--- config.mk ---
export PLATFORM = ihp-sg13g2
export DESIGN_NAME = net_access_ctrl
export DESIGN_NICKNAME = d
export VERILOG_FILES = /design/src/rtl/net_access_ctrl.sv
export SDC_FILE = /design/constraint.sdc
export NUM_CORES = 1
export LEC_CHECK = 0
export BUFFER_PORTS_ARGS = -buffer_cell sg13g2_buf_2
export CORE_AREA = 30 30 140 143
export DETAILED_ROUTE_END_ITERATION = 6
export DIE_AREA = 0 0 170 173
export SETUP_SLACK_MARGIN = 0.02
export SYNTH_ARGS = -nofsm -noshare
export SYNTH_HDL_FRONTEND = slang
export SYNTH_SLANG_ARGS = --single-unit
--- constraint.sdc ---
create_clock -name mclk -period 1.9 [get_ports mclk]
set_input_delay 0.475 -clock mclk [delete_from_list [all_inputs] [get_ports mclk]]
set_output_delay 0.475 -clock mclk [all_outputs]
set_load 0.01 [all_outputs]
--- src/rtl/net_access_ctrl.sv ---
// Econet transmit-side line access controller: arbitrates the transmitter between the
// ack generator and the host path, then sequences line settle, flag fill, send and abort.
module net_access_ctrl #(
  parameter int unsigned SETTLE       = 16,
  parameter int unsigned FILL         = 8,
  parameter int unsigned BUSY_TO      = 65535,
  parameter int unsigned START_TO     = 1024,
  parameter bit          RX_DURING_TX = 1'b0
) (
  input  logic       mclk,
  input  logic       reset_n,
  input  logic       ack_req,
  output logic       ack_gnt,
  input  logic       host_req,
  output logic       host_gnt,
  output logic       done,
  output logic [1:0] status,
  input  logic       idle,
  input  logic       no_clock,
  input  logic       txen,
  input  logic       tx_jabber,
  input  logic       tx_error,
  output logic       flag_fill,
  output logic       tx_go,
  output logic       tx_abort,
  output logic       rx_enable
);

  localparam logic [2:0] S_IDLE  = 3'd0;
  localparam logic [2:0] S_WAIT  = 3'd1;
  localparam logic [2:0] S_FILL  = 3'd2;
  localparam logic [2:0] S_SEND  = 3'd3;
  localparam logic [2:0] S_DRAIN = 3'd4;
  localparam logic [2:0] S_ABORT = 3'd5;
  localparam logic [2:0] S_DONE  = 3'd6;

  localparam logic [1:0] ST_OK    = 2'b00;
  localparam logic [1:0] ST_NOCLK = 2'b01;
  localparam logic [1:0] ST_BUSY  = 2'b10;
  localparam logic [1:0] ST_FAULT = 2'b11;

  localparam logic [15:0] SETTLE_C   = SETTLE[15:0];
  localparam logic [15:0] FILL_C     = FILL[15:0];
  localparam logic [15:0] BUSY_C     = BUSY_TO[15:0];
  localparam logic [15:0] START_C    = START_TO[15:0];

  logic [3:0]  sync1, sync2;
  logic        idle_s, no_clock_s, txen_s, jabber_s;
  logic [2:0]  state, state_d;
  logic        owner_ack, owner_d;
  logic [15:0] cnt, cnt_d, dwell, dwell_d;
  logic        txen_seen, seen_d;
  logic [1:0]  status_q, status_d;
  logic        run;
  logic        req_own;
  logic        fault;

  function automatic logic [15:0] sat_inc(input logic [15:0] v);
    return (v == 16'hFFFF) ? v : v + 16'd1;
  endfunction

  // Two-flop synchronisers for the netclk-domain line status inputs.
  // NOTE: sequential state always uses non-blocking assignments so every flop samples pre-edge values.
  always_ff @(posedge mclk or negedge reset_n) begin
    if (!reset_n) begin
      sync1 <= '0;
      sync2 <= '0;
    end else begin
      sync1 <= {tx_jabber, txen, no_clock, idle};
      sync2 <= sync1;
    end
  end

  assign idle_s     = sync2[0];
  assign no_clock_s = sync2[1];
  assign txen_s     = sync2[2];
  assign jabber_s   = sync2[3];

  assign req_own = owner_ack ? ack_req : host_req;
  assign fault   = tx_error || jabber_s;

  // NOTE: every variable gets a default at the top of the block so no path can infer a latch.
  always_comb begin
    state_d  = state;
    owner_d  = owner_ack;
    cnt_d    = sat_inc(cnt);
    dwell_d  = dwell;
    seen_d   = txen_seen;
    status_d = status_q;
    case (state)
      S_IDLE: begin
        cnt_d   = '0;
        dwell_d = '0;
        seen_d  = 1'b0;
        if (ack_req) begin
          owner_d = 1'b1;
          state_d = S_WAIT;
        end else if (host_req) begin
          owner_d = 1'b0;
          state_d = S_WAIT;
        end
      end
      S_WAIT: begin
        dwell_d = sat_inc(dwell);
        cnt_d   = idle_s ? sat_inc(cnt) : '0;
        if (!req_own) begin
          state_d = S_IDLE;
        end else if (no_clock_s) begin
          state_d  = S_DONE;
          status_d = ST_NOCLK;
        end else if (idle_s && sat_inc(cnt) >= SETTLE_C) begin
          state_d = S_FILL;
          cnt_d   = '0;
        end else if (sat_inc(dwell) >= BUSY_C) begin
          state_d  = S_DONE;
          status_d = ST_BUSY;
        end
      end
      S_FILL: begin
        if (!req_own) begin
          state_d = S_IDLE;
        end else if (sat_inc(cnt) >= FILL_C) begin
          state_d = S_SEND;
          cnt_d   = '0;
        end
      end
      S_SEND: begin
        if (txen_s) seen_d = 1'b1;
        if (fault) begin
          state_d = S_ABORT;
        end else if (txen_seen || txen_s) begin
          if (!req_own) state_d = S_DRAIN;
        end else if (sat_inc(cnt) >= START_C) begin
          state_d = S_ABORT;
        end
      end
      S_DRAIN: begin
        if (fault) begin
          state_d = S_ABORT;
        end else if (!txen_s) begin
          state_d  = S_DONE;
          status_d = ST_OK;
        end
      end
      S_ABORT: begin
        if (!txen_s) begin
          state_d  = S_DONE;
          status_d = ST_FAULT;
        end
      end
      S_DONE:  state_d = S_IDLE;
      default: state_d = S_IDLE;
    endcase
  end

  // NOTE: only control state is reset; there is no storage array here needing a reset-free path.
  always_ff @(posedge mclk or negedge reset_n) begin
    if (!reset_n) begin
      state     <= S_IDLE;
      owner_ack <= 1'b0;
      cnt       <= '0;
      dwell     <= '0;
      txen_seen <= 1'b0;
      status_q  <= ST_OK;
      run       <= 1'b0;
    end else begin
      state     <= state_d;
      owner_ack <= owner_d;
      cnt       <= cnt_d;
      dwell     <= dwell_d;
      txen_seen <= seen_d;
      status_q  <= status_d;
      run       <= 1'b1;
    end
  end

  // run holds rx_enable low through reset and for the first edge after release.
  assign ack_gnt   = owner_ack && (state != S_IDLE);
  assign host_gnt  = !owner_ack && (state != S_IDLE);
  assign flag_fill = (state == S_FILL) || (state == S_SEND);
  assign tx_go     = (state == S_SEND);
  assign tx_abort  = (state == S_ABORT);
  assign done      = (state == S_DONE);
  assign status    = status_q;
  assign rx_enable = run && (RX_DURING_TX ||
                     !((state == S_SEND) || (state == S_DRAIN) || (state == S_ABORT)));

endmodule

--- ihp-sg13g2_excerpts/config.mk ---
# Some lines of ihp-sg13g2/config.mk
# A value set with ?= is a default, which the design's own settings replace.
export DONT_USE_CELLS += \
sg13g2_lgcp_1 \
sg13g2_sighold \
sg13g2_slgcp_1 \
sg13g2_dfrbp_2
export CORE_MARGIN ?= 17.5
export PLACE_DENSITY ?= 0.65
export MIN_ROUTING_LAYER    ?= Metal2
export MAX_ROUTING_LAYER    ?= Metal5
--- ihp-sg13g2_excerpts/tech.lef ---
# Some lines of ihp-sg13g2/lef/sg13g2_tech.lef
LAYER Metal1
  TYPE ROUTING ;
  DIRECTION HORIZONTAL ;
  PITCH 0.42 ;
  WIDTH 0.16 ;
END Metal1
LAYER Metal2
  TYPE ROUTING ;
  DIRECTION VERTICAL ;
  PITCH 0.48 ;
  WIDTH 0.20 ;
END Metal2
LAYER Metal3
  TYPE ROUTING ;
  DIRECTION HORIZONTAL ;
  PITCH 0.42 ;
  WIDTH 0.20 ;
END Metal3
LAYER Metal4
  TYPE ROUTING ;
  DIRECTION VERTICAL ;
  PITCH 0.48 ;
  WIDTH 0.20 ;
END Metal4
LAYER Metal5
  TYPE ROUTING ;
  DIRECTION HORIZONTAL ;
  PITCH 0.42 ;
  WIDTH 0.20 ;
END Metal5
# Some lines of ihp-sg13g2/lef/sg13g2_stdcell.lef
SITE CoreSite
  CLASS CORE ;
  SIZE 0.48 BY 3.78 ;
END CoreSite
--- ihp-sg13g2_excerpts/setRC.tcl ---
# Some lines of ihp-sg13g2/setRC.tcl
# kohm/um and pF/um, for estimates until the routed wires are extracted.
set_layer_rc -layer Metal2 -resistance 2.53519E-03 -capacitance 1.69121E-04
set_layer_rc -layer Metal3 -resistance 1.54329E-03 -capacitance 1.82832E-04
set_layer_rc -layer Metal4 -resistance 6.31424E-04 -capacitance 1.66454E-04
set_layer_rc -layer Metal5 -resistance 6.84051E-04 -capacitance 8.57431E-05
set_wire_rc -signal -resistance 2.07259E-03 -capacitance 1.73072E-04
set_wire_rc -clock -resistance 2.48603E-03 -capacitance 1.44812E-04
--- ihp-sg13g2_excerpts/cells.lib ---
/* Parts of the Liberty data used for synthesis and timing (excerpt, values as in the source).
   Cells: for some kinds of gate, the type with the most total area after synthesis (run 1). Some
   cells of the worst setup path after synthesis (run 1) are included. Some of that path's arcs have
   their delay table, with only the index points near the path's slews and loads. Of an arc's
   conditions, only those that set its delay on the path are kept. Further tables are examples, with
   their first few index points only. Other cells, attributes and tables are omitted. */
/* ihp-sg13g2/lib/sg13g2_stdcell_typ_1p20V_25C.lib */
library (sg13g2_stdcell_typ_1p20V_25C) {
  delay_model : table_lookup;
  capacitive_load_unit (1,pf);
  leakage_power_unit : "1pW";
  time_unit : "1ns";
  voltage_unit : "1V";
  input_threshold_pct_fall : 50;
  input_threshold_pct_rise : 50;
  nom_temperature : 25;
  nom_voltage : 1.2;
  output_threshold_pct_fall : 50;
  output_threshold_pct_rise : 50;
  slew_lower_threshold_pct_fall : 20;
  slew_lower_threshold_pct_rise : 20;
  slew_upper_threshold_pct_fall : 80;
  slew_upper_threshold_pct_rise : 80;
  operating_conditions (sg13g2_stdcell_typ_1p20V_25C) {
    process : 1;
    temperature : 25;
    voltage : 1.2;
  }
  power_lut_template (POWER_7x7ds1) {
    variable_1 : input_transition_time;
    variable_2 : total_output_net_capacitance;
  }
  lu_table_template (TIMING_DELAY_7x7ds1) {
    variable_1 : input_net_transition;
    variable_2 : total_output_net_capacitance;
  }
  power_lut_template (passive_POWER_7x1ds1) {
    variable_1 : input_transition_time;
  }
  cell (sg13g2_a21oi_1) {
    area : 9.072;
    cell_leakage_power : 114.477;
    pin (Y) {
      direction : "output";
      function : "!((A1*A2)+B1)";
      internal_power () {
        related_pin : "B1";
        rise_power (POWER_7x7ds1) {
          index_1 ("0.0186, 0.0966");
          index_2 ("0.001, 0.0234");
          values ( \
            "0.00220478, 0.00264468", \
            "0.00214634, 0.00240001" \
          );
        }
      }
    }
    pin (A1) {
      direction : "input";
      capacitance : 0.00301392;
    }
    pin (A2) {
      direction : "input";
      capacitance : 0.00304949;
    }
    pin (B1) {
      direction : "input";
      capacitance : 0.00287829;
    }
  }
  cell (sg13g2_a221oi_1) {
    area : 14.5152;
    pin (Y) {
      direction : "output";
      function : "!((A1*A2)+(B1*B2)+C1)";
      timing () {
        related_pin : "A2";
        timing_sense : negative_unate;
        timing_type : combinational;
        when : "(A1 * B1 * !B2 * !C1)";
        cell_rise (TIMING_DELAY_7x7ds1) {
          index_1 ("0.0966, 0.174, 0.3294");
          index_2 ("0.001, 0.0234");
          values ( \
            "0.148888, 0.349803", \
            "0.16945, 0.373222", \
            "0.200227, 0.415539" \
          );
        }
      }
    }
    pin (A1) {
      direction : "input";
      capacitance : 0.00296655;
    }
    pin (A2) {
      direction : "input";
      capacitance : 0.00300247;
    }
    pin (B1) {
      direction : "input";
      capacitance : 0.00292453;
    }
    pin (B2) {
      direction : "input";
      capacitance : 0.00302059;
    }
    pin (C1) {
      direction : "input";
      capacitance : 0.0028559;
    }
  }
  cell (sg13g2_and4_1) {
    area : 14.5152;
    pin (X) {
      direction : "output";
      function : "(A*B*C*D)";
      timing () {
        related_pin : "B";
        timing_sense : positive_unate;
        timing_type : combinational;
        cell_rise (TIMING_DELAY_7x7ds1) {
          index_1 ("0.0186, 0.0966");
          index_2 ("0.001, 0.0234");
          values ( \
            "0.127583, 0.210797", \
            "0.157046, 0.240545" \
          );
        }
      }
    }
    pin (A) {
      direction : "input";
      capacitance : 0.00236977;
    }
    pin (B) {
      direction : "input";
      capacitance : 0.00249579;
    }
    pin (C) {
      direction : "input";
      capacitance : 0.00249119;
    }
    pin (D) {
      direction : "input";
      capacitance : 0.00249915;
    }
  }
  cell (sg13g2_buf_8) {
    area : 23.5872;
    pin (X) {
      direction : "output";
      function : "A";
      timing () {
        related_pin : "A";
        timing_sense : positive_unate;
        timing_type : combinational;
        cell_rise (TIMING_DELAY_7x7ds1) {
          index_1 ("0.0186, 0.0966, 0.174");
          index_2 ("0.001, 0.1872");
          values ( \
            "0.0558704, 0.128711", \
            "0.0936785, 0.167695", \
            "0.118276, 0.194256" \
          );
        }
      }
    }
    pin (A) {
      direction : "input";
      capacitance : 0.00856578;
    }
  }
  cell (sg13g2_dfrbpq_1) {
    area : 48.9888;
    cell_leakage_power : 510.516;
    pin (Q) {
      direction : "output";
      function : "IQ";
      timing () {
        related_pin : "CLK";
        timing_sense : non_unate;
        timing_type : rising_edge;
        cell_rise (TIMING_DELAY_7x7ds1) {
          index_1 ("0.0186, 0.0966");
          index_2 ("0.001, 0.0234");
          values ( \
            "0.156312, 0.221556", \
            "0.193883, 0.259702" \
          );
        }
      }
    }
    pin (CLK) {
      direction : "input";
      capacitance : 0.00276968;
      internal_power () {
        rise_power (passive_POWER_7x1ds1) {
          index_1 ("0.0186, 0.0966");
          values ( \
            "0.0110468, 0.0106605" \
          );
        }
      }
    }
    pin (D) {
      direction : "input";
      capacitance : 0.00141962;
    }
    pin (RESET_B) {
      direction : "input";
      capacitance : 0.00508666;
    }
    ff (IQ,IQN) {
      clear : "RESET_B'";
      clocked_on : "CLK";
      next_state : "D";
    }
  }
  cell (sg13g2_nand2b_1) {
    area : 9.072;
    pin (Y) {
      direction : "output";
      function : "!(!A_N*B)";
      timing () {
        related_pin : "A_N";
        timing_sense : positive_unate;
        timing_type : combinational;
        cell_fall (TIMING_DELAY_7x7ds1) {
          index_1 ("0.0186, 0.0966");
          index_2 ("0.001, 0.0234");
          values ( \
            "0.0626503, 0.158686", \
            "0.0948581, 0.191487" \
          );
        }
      }
    }
    pin (A_N) {
      direction : "input";
      capacitance : 0.00224218;
    }
    pin (B) {
      direction : "input";
      capacitance : 0.00302537;
    }
  }
  cell (sg13g2_nor2_1) {
    area : 7.2576;
    cell_leakage_power : 82.9235;
    pin (Y) {
      direction : "output";
      function : "!(A+B)";
    }
    pin (A) {
      direction : "input";
      capacitance : 0.00304068;
    }
    pin (B) {
      direction : "input";
      capacitance : 0.00291906;
    }
  }
  cell (sg13g2_o21ai_1) {
    area : 9.072;
    cell_leakage_power : 126.64;
    pin (Y) {
      direction : "output";
      function : "!((A1+A2)*B1)";
    }
    pin (A1) {
      direction : "input";
      capacitance : 0.00337155;
    }
    pin (A2) {
      direction : "input";
      capacitance : 0.0033406;
    }
    pin (B1) {
      direction : "input";
      capacitance : 0.00320963;
    }
  }
}
* Cells and area after synthesis (run 1), for the excerpt's cell types
** Instances and area
- dfrbpq_1 :: number 48, total area 2351.5 um^2
- a21oi_1 :: number 33, total area 299.4 um^2
- nor2_1 :: number 35, total area 254.0 um^2
- o21ai_1 :: number 24, total area 217.7 um^2
- a221oi_1 :: number 6, total area 87.1 um^2
- and4_1 :: number 4, total area 58.1 um^2
- buf_8 :: number 2, total area 47.2 um^2
- nand2b_1 :: number 5, total area 45.4 um^2
- types not in the excerpt (24) :: number 144, total area 1391.3 um^2
- all cells :: number 301, total area 4751.6 um^2

* Worst setup path after synthesis (run 1), arc by arc
OpenSTA, ideal clock, no wires.
** Launch
- Path type :: register -> register
- Clock arrival at the launching flip-flop :: 0.0000 ns
** Arc by arc
- dfrbpq_1 :: arc CLK->Q, edges rise->rise, input transition 0.0000 ns, load capacitance 0.0087 pF, cell delay 0.1698 ns
- buf_8 :: arc A->X, edges rise->rise, input transition 0.0467 ns, load capacitance 0.0289 pF, cell delay 0.0805 ns
- and4_1 :: arc B->X, edges rise->rise, input transition 0.0290 ns, load capacitance 0.0087 pF, cell delay 0.1602 ns
- buf_8 :: arc A->X, edges rise->rise, input transition 0.0611 ns, load capacitance 0.0207 pF, cell delay 0.0843 ns
- nand4_1 :: arc C->Y, edges rise->fall, input transition 0.0258 ns, load capacitance 0.0182 pF, cell delay 0.2187 ns
- a221oi_1 :: arc A2->Y, edges fall->rise, input transition 0.2322 ns, load capacitance 0.0035 pF, cell delay 0.2039 ns
- o21ai_1 :: arc A1->Y, edges rise->fall, input transition 0.1237 ns, load capacitance 0.0104 pF, cell delay 0.1243 ns
- nand2b_1 :: arc A_N->Y, edges fall->fall, input transition 0.0888 ns, load capacitance 0.0029 pF, cell delay 0.1000 ns
- a221oi_1 :: arc B1->Y, edges fall->rise, input transition 0.0367 ns, load capacitance 0.0014 pF, cell delay 0.1053 ns
** At the end point
- Arrival :: 1.2469 ns
- Required time :: 1.7620 ns
- Setup slack :: 0.5152 ns

==> flow_summary.toml, run 1 <==
[outcome]
outcome = "completed"

[routing]
first_pass_iters = 4
metal2Wirelength_um = 4110
post_drt_via_cell_ratio = 6.56
wl_metal3_um = 3950
post-route-drc-count = 0
detailroute.via_count = 2238
routed_wire_length_per_instance_um = 24.0
overall_routed_net_length_um = 8200
dr.first_iter.drc_count = 88
dr_wl_metal4_um = 135
drt.antenna.violating_nets = 0

[setup_path]
setup.worst_path.start_class = "flop"
cp-end-kind = "flop"
worst-setup-path-type = "reg -> reg"
critPathMaxFanout = 6
worst_r2r_endpoint = "state[2]"
cp_data_required_time_ns = 2.01
reg2reg_slack_ns = 0.34
reg2regPathDepth = 6
critical_path.reg2reg.startpoint = "cnt[0]"
worstPathArrival_ns = 1.67

[global_route]
gr-usage-all-layers = 0.0397
wire_length_of_the_first_global_routing_pass_um = 13600
grt_antenna_before_repair = 0
pin_count_of_the_biggest_net_entering_global_routing = 9
globalRouteOverflowTotal = 0
number_of_global_route_vias_before_repair = 2273

[finish]
number_of_non_filler_instances_in_the_completed_layout = 341
n_antenna_cell = 0
area.growth.synth_to_final_pct = 7.14
drive_above_1_share = 0.0880
fin_nets = 352

[clocking]
cts-hold-fix-buffers = 0
post-cts-setup-buffer-count = 0
path_clk_slew_ns = 0.05
ctsHtreeMaxLevel = 3
numCtsBuffers = 9
post_cts_resized = 0
worst_skew_pair.late_latency_ns = 0.24
clk_tree_root_cell = "buf_4"
clock_sink_count = 48
cts_tree = "built"
max_clock_buf_depth = 2

[floorplanning]
core_area_um2 = 12000
floorplan.die_area_um2 = 29400
floorplan.die.height_um = 173
std_cell_rows = 29
tapCellCount = 0
initial_utilization = 0.396
horizontal_extent_of_the_die_um = 170
io_pins = 18

[pwr]
powerDensity_nw_per_um2 = 547
p_leak_nw = 446
clkPwrFrac = 0.137
sequentialPowerShare = 0.594
power_internal_mw = 2.02
switching_power_as_a_share_of_total_power = 0.274
combinationalPowerShare = 0.269
total_switching_power_uw = 765
power.ir.vdd_worst_uv = 6600

[worst_hold_path]
hold_end = "sync2[2]"
hold-path-cell-count = 0
hold_crit_path_type = "reg -> reg"
worst_hold_startpoint = "sync1[2]"

[timing]
final.period_utilization = 0.820
timing.final.max_slew_violations = 0
worst-slew-pin-transition_ns = 0.344
worst_clock_skew_ns = 0.00530
max_freq_mhz = 641
hold_violations = 0
post-route-min-period_ns = 1.56
setup_violations = 0
relSlewSlack = 0.863
timing.setup.tns_ns = 0
fanout_violations = 0
rsz0062_at_grt = "false"

[yosys]
mappedNetlistArea_um2 = 4750
postSynthNetCount = 310
yosys.area.top_type = "dfrbpq_1"
yosys_register_bits = 48
postSynthAreaPerCell_um2 = 15.8
synth_sequential_area_ratio = 0.495
synth.lib_cells_used.distinct = 32
postSynthCellCount = 301
synth_top_cell_area_share = 0.495
synth.top_cells.by_area = "dfrbpq_1 (49%), a21oi_1 (6.3%), nor2_1 (5.3%)"
synth-warning-count = 1

[placement]
count_of_buffers_from_port_buffering = 17
placed_cells = 332
gp_congestion = 0.503
detailed_place_hpwl_um = 6420

[run]
cap_violations = 0
[state kept, by name, summed over array words and instances, names as in the netlist]
register,cells
cnt,16
dwell,16
sync1,4
sync2,4
state,3
status,2
owner_ack,1
run,1
txen_seen,1
[metrics by stage]
step / area (um^2) / power, mW / setup slack [ns] / hold WS (ns) / utilization
6_report: 5090 / 2.79 / 0.341 / 0.196 / 0.424
3_3_place_gp: 4960 / 2.42 / 0.410 / 0.185 / 0.413
4_1_cts: 5090 / 2.81 / 0.357 / 0.197 / 0.424
2_1_floorplan: 4750 / 2.17 / 0.515 / 0.184 / -
5_1_grt: 5090 / 2.95 / 0.196 / 0.200 / 0.424
3_5_place_dp: 4960 / 2.43 / 0.357 / 0.185 / 0.413
[synth_stat cells (all sizes together)]
library cell and count:
o21ai 24, a221oi 6, mux2 3, nor2b 3
nand2b 5, nor2 35, nand3b 4, a21o 4
dfrbpq 48, nor4 3, and2 6, tiehi 1
buf 10, nand2 22, nand4 12, a21oi 33
and3 4, or4 2, or2 6, and4 6
xor2 2, inv 20, or3 1, a22oi 9
nor3 11, nand3 16, xnor2 5
[cell families after synthesis]
group	count (synthesis)	share of synthesized area
XOR/XNOR	7	0.0214
buffers and inverters	30	0.0481
AO/OA/AOI/OAI	76	0.158
flip-flops	48	0.495
other	1	0.00153
multiplexers	3	0.0115
AND/OR/NAND/NOR	136	0.264
[how the worst max path moves through the flow]
stage	start	end	slack [ns]	cells past startpoint
2_1_floorplan	dwell[0]	status[1]	0.52	8
3_3_place_gp	cnt[0]	state[2]	0.41	6
3_5_place_dp	cnt[0]	state[2]	0.36	6
4_1_cts	cnt[0]	state[2]	0.36	6
5_1_grt	cnt[0]	state[2]	0.20	6
6_report	cnt[0]	state[2]	0.34	6
[worst max-delay path: stages, from the launching register on]
cell      delay, ns
dfrbpq_1       0.23
nand3_1        0.25
nor4_2         0.31
a21oi_1        0.14
o21ai_1        0.21
nand4_1        0.18
nor3_2         0.11
[layer usage]
layer	track usage	share of wire	vias to the layer above
Metal5	0	0	-
Metal2	0.0912	0.50	1016
Metal4	0	0.016	0
Metal1	-	-	1185
Metal3	0.0696	0.48	37
[final cells by class]
| class | instances | area (um^2) |
|---|---|---|
| tie cells | 1 | 7.26 |
| fillers | 755 | 6910 |
| repair buffers | 41 | 328 |
| inverters | 20 | 109 |
| clock buffers | 9 | 131 |
| multi-input cells | 222 | 2160 |
| flip-flops and latches | 48 | 2350 |
[power groups by stage]
stage | Clock (mW) | Combinational, mW | Sequential, mW
2_1_floorplan | 0 | 0.525 | 1.65
3_3_place_gp | 0 | 0.749 | 1.67
3_5_place_dp | 0 | 0.757 | 1.67
4_1_cts | 0.393 | 0.761 | 1.66
5_1_grt | 0.428 | 0.849 | 1.67
6_report | 0.381 | 0.751 | 1.65
[cell usage in the layout (no fill, tap or decap), drive strengths merged, types with 4 or more instances in the layout]
master / count
buf: 50
dfrbpq: 48
nor2: 35
a21oi: 33
o21ai: 24
nand2: 22
inv: 20
nand3: 16
nand4: 12
nor3: 11
a22oi: 9
or2: 6
a221oi: 6
and2: 6
and4: 6
nand2b: 5
xnor2: 5
and3: 4
nand3b: 4
a21o: 4
No activity file was read; power rests on OpenSTA's default activity.
==> run 2, diff against run 1 <==
ABC_AREA = 1   (was not set)
CORE_AREA = 30 30 139 142   (was 30 30 140 143)
DIE_AREA = 0 0 169 172   (was 0 0 170 173)
clock period = 1.5 ns   (was 1.9 ns; I/O delays follow)
==> run 2 against run 1 <==
- the flow now finishes with violations (setup timing)
- global-route usage increased by 0.27 points
- core utilization grew 9.1 points
- power up 29%
- area after synthesis shrank 1.8%
- first-iteration DRC count rose by 120%
- final cell count rose by 35%
- sequential power rose by 23%
- highest routed layer is now Metal5
==> flow_summary.toml, run 2 <==
[outcome]
outcome = "complete, but fails checks"
failed_checks = "setup timing"

[timing]
post-route-min-period_ns = 1.96
hold_violations = 0
rsz0062_at_grt = "true"
relSlewSlack = 0.903
timing.setup.tns_ns = -6.03
timing.final.max_slew_violations = 0
setup_violations = 25
final.period_utilization = 1.31
fanout_violations = 0
worst_clock_skew_ns = 0.00811
final_critical_path_setup_slack_ns = -0.464
max_freq_mhz = 509
worst-slew-pin-transition_ns = 0.243

[clocking]
ctsHtreeMaxLevel = 3
max_clock_buf_depth = 2
cts_tree = "built"
path_clk_slew_ns = 0.05
worst_skew_pair.late_latency_ns = 0.23
clk_tree_root_cell = "buf_4"
clock_sink_count = 48
numCtsBuffers = 9
cts-hold-fix-buffers = 0

[routing]
first_pass_iters = 4
drt.antenna.violating_nets = 0
overall_routed_net_length_um = 9090
post_drt_via_cell_ratio = 5.38
dr.first_iter.drc_count = 191
routed_wire_length_per_instance_um = 19.8
detailroute.via_count = 2474
post-route-drc-count = 0

[floorplanning]
floorplan.die_area_um2 = 29100
tapCellCount = 0
floorplan.die.height_um = 172
std_cell_rows = 29
initial_utilization = 0.392
core_area_um2 = 11900
horizontal_extent_of_the_die_um = 169
io_pins = 18

[finish]
number_of_filler_instances_in_the_final_layout = 708
layout_top_registers = "cnt (16), dwell (16)"
final_cell_mix = "buf_1 (105), dfrbpq_1 (44), inv_1 (42), nand2_1 (33), buf_2 (33)"
n_antenna_cell = 0
fin_nets = 464
area.growth.synth_to_final_pct = 31.3
drive_above_1_share = 0.233
layout.cells.most_common = "buf_1"

[placement]
detailed_place_hpwl_um = 6430
dp_slack_ns = -0.428
count_of_buffers_from_port_buffering = 17
gp_congestion = 0.508

[yosys]
postSynthNetCount = 323
synth.top_cells.by_area = "dfrbpq_1 (50%), nand2_1 (6.5%), o21ai_1 (6.0%)"
postSynthAreaPerCell_um2 = 14.9
synth-warning-count = 1
synth_top_cell_area_share = 0.504
yosysMostFrequentCell = "dfrbpq_1"
synth-main-ff-cell = "dfrbpq_1"
yosys.area.top_type = "dfrbpq_1"
synth.lib_cells_used.distinct = 26
yosys_register_bits = 48
yosys-top-cells-count = "dfrbpq_1 (48), inv_1 (45), nand2_1 (42)"
postSynthCellCount = 314
synth_sequential_area_ratio = 0.504
mappedNetlistArea_um2 = 4660

[global_route]
gr-usage-all-layers = 0.0425
number_of_global_route_vias_before_repair = 2479
wire_length_of_the_first_global_routing_pass_um = 14500
globalRouteOverflowTotal = 0
grt_antenna_before_repair = 0
pin_count_of_the_biggest_net_entering_global_routing = 9

[setup_path]
cp_data_required_time_ns = 1.62
setup.worst_path.start_class = "flop"
timing.critical_path.depth = 23
slowest_cell_on_the_critical_path = "dfrbpq_2"
worst-setup-path-type = "reg -> reg"
critPathMaxFanout = 3
critical-path-top-cell-by-count = "buf_1"
reg2regPathDepth = 23
cp-end-kind = "flop"
critical_path.reg2reg.startpoint = "dwell[0]"
cpPeakStageDelay_ns = 0.19
worstPathArrival_ns = 2.09
worstPathCellList = "nand3_1, nor3_2, buf_1, buf_1, buf_1, buf_1, buf_1, buf_1, buf_1, buf_1, buf_1, buf_1, buf_1, xnor2_1, o21ai_1, nand2_1, nor2_2, nand2_2, nand2_2, nand2b_2, nand2_2, nand2_1, nand2_1"
cp_num_buf_inv = 11
crit_start = "dwell[0]"
timing.critical_path.max_delay_family = "simple AND/OR/NAND/NOR gates"

[pwr]
powerDensity_nw_per_um2 = 587
power.ir.vdd_worst_uv = 5520
p_leak_nw = 388

[run]
cap_violations = 0

[worst_hold_path]
worst_hold_startpoint = "sync1[3]"
hold_crit_path_type = "reg -> reg"
hold-path-cell-count = 0
[run 2: changes by cell type after synthesis, sizes merged, moves of 7 or more]
| cell | delta |
|---|---|
| a21o | +10 |
| inv | +26 |
| a22oi | -9 |
| xnor2 | +10 |
| nand4 | -7 |
| o21ai | +7 |
| nand2 | +25 |
[run 2: final timing paths]
| path | slack, ns | to |
|---|---|---|
| max | -0.46 | state[0] |
| min | 0.20 | sync2[3] |
| max reg2reg | -0.46 | state[0] |
| min reg2reg | 0.20 | sync2[3] |
| max in group asynchronous | 0.74 | dwell[5] |
| min in group asynchronous | 0.37 | cnt[3] |
[run 2: area by class of cell]
| class | count | area (um^2) | area share |
|---|---|---|---|
| Inverter | 46 | 258 | 0.0420 |
| Tie cell | 1 | 7.26 | 0.00118 |
| Clock buffer | 16 | 181 | 0.0296 |
| Timing Repair Buffer | 137 | 1130 | 0.185 |
| Sequential cell | 48 | 2360 | 0.385 |
| Multi-Input combinational cell | 212 | 2190 | 0.357 |
[run 2: worst register-to-register path, stage by stage (launching register included)]
cell	delay [ns]
dfrbpq_2	0.19
nand3_1	0.12
nor3_2	0.14
buf_1	0.10
buf_1	0.07
buf_1	0.06
buf_1	0.06
buf_1	0.06
buf_1	0.07
buf_1	0.06
buf_1	0.06
buf_1	0.06
buf_1	0.06
buf_1	0.07
xnor2_1	0.08
o21ai_1	0.11
nand2_1	0.09
nor2_2	0.07
nand2_2	0.06
nand2_2	0.04
nand2b_2	0.10
nand2_2	0.06
nand2_1	0.04
nand2_1	0.04
[run 2: stage by stage]
stage	power [mW]	instance area [um^2]	hold slack (ns)	instances	utilization
after detailed placement	2.94	5450	0.185	410	0.458
after global placement	2.93	5450	0.184	410	0.458
after CTS	3.54	5880	0.197	453	0.494
after floorplan	2.58	4730	0.184	314	-
final	3.60	6130	0.197	460	0.515
after global routing	3.78	6130	0.202	460	0.515
[run 2: kinds of logic after synthesis]
group / Yosys count / synth area share
flops: 48 / 0.504
simple gates: 122 / 0.222
xor+xnor: 17 / 0.0529
compound gates: 73 / 0.153
buf+inv: 53 / 0.0669
other cells: 1 / 0.00156
[run 2: metal layers]
metal   share of wire  global-route usage  wire [um]  vias up
Metal4          0.030                   0        270        2
Metal3           0.41              0.0635       3700       62
Metal2           0.56               0.113       5100     1058
Metal5        0.00099                   0          9        -
Metal1              -                   -          -     1352
[run 2: power breakdown]
group	switching [mW]	total, mW	internal (mW)
logic	0.618	0.999	0.381
registers	0.0774	2.03	1.95
clock network	0.294	0.567	0.273
total	0.989	3.60	2.61
[run 2: timing repair]
action | in CTS | in global routing
resized for setup | 13 | 50
endpoints found under the hold margin | 0 | 0
pin swaps | 14 | 22
setup buffers | 28 | 11
endpoints found under the setup margin | 27 | 38
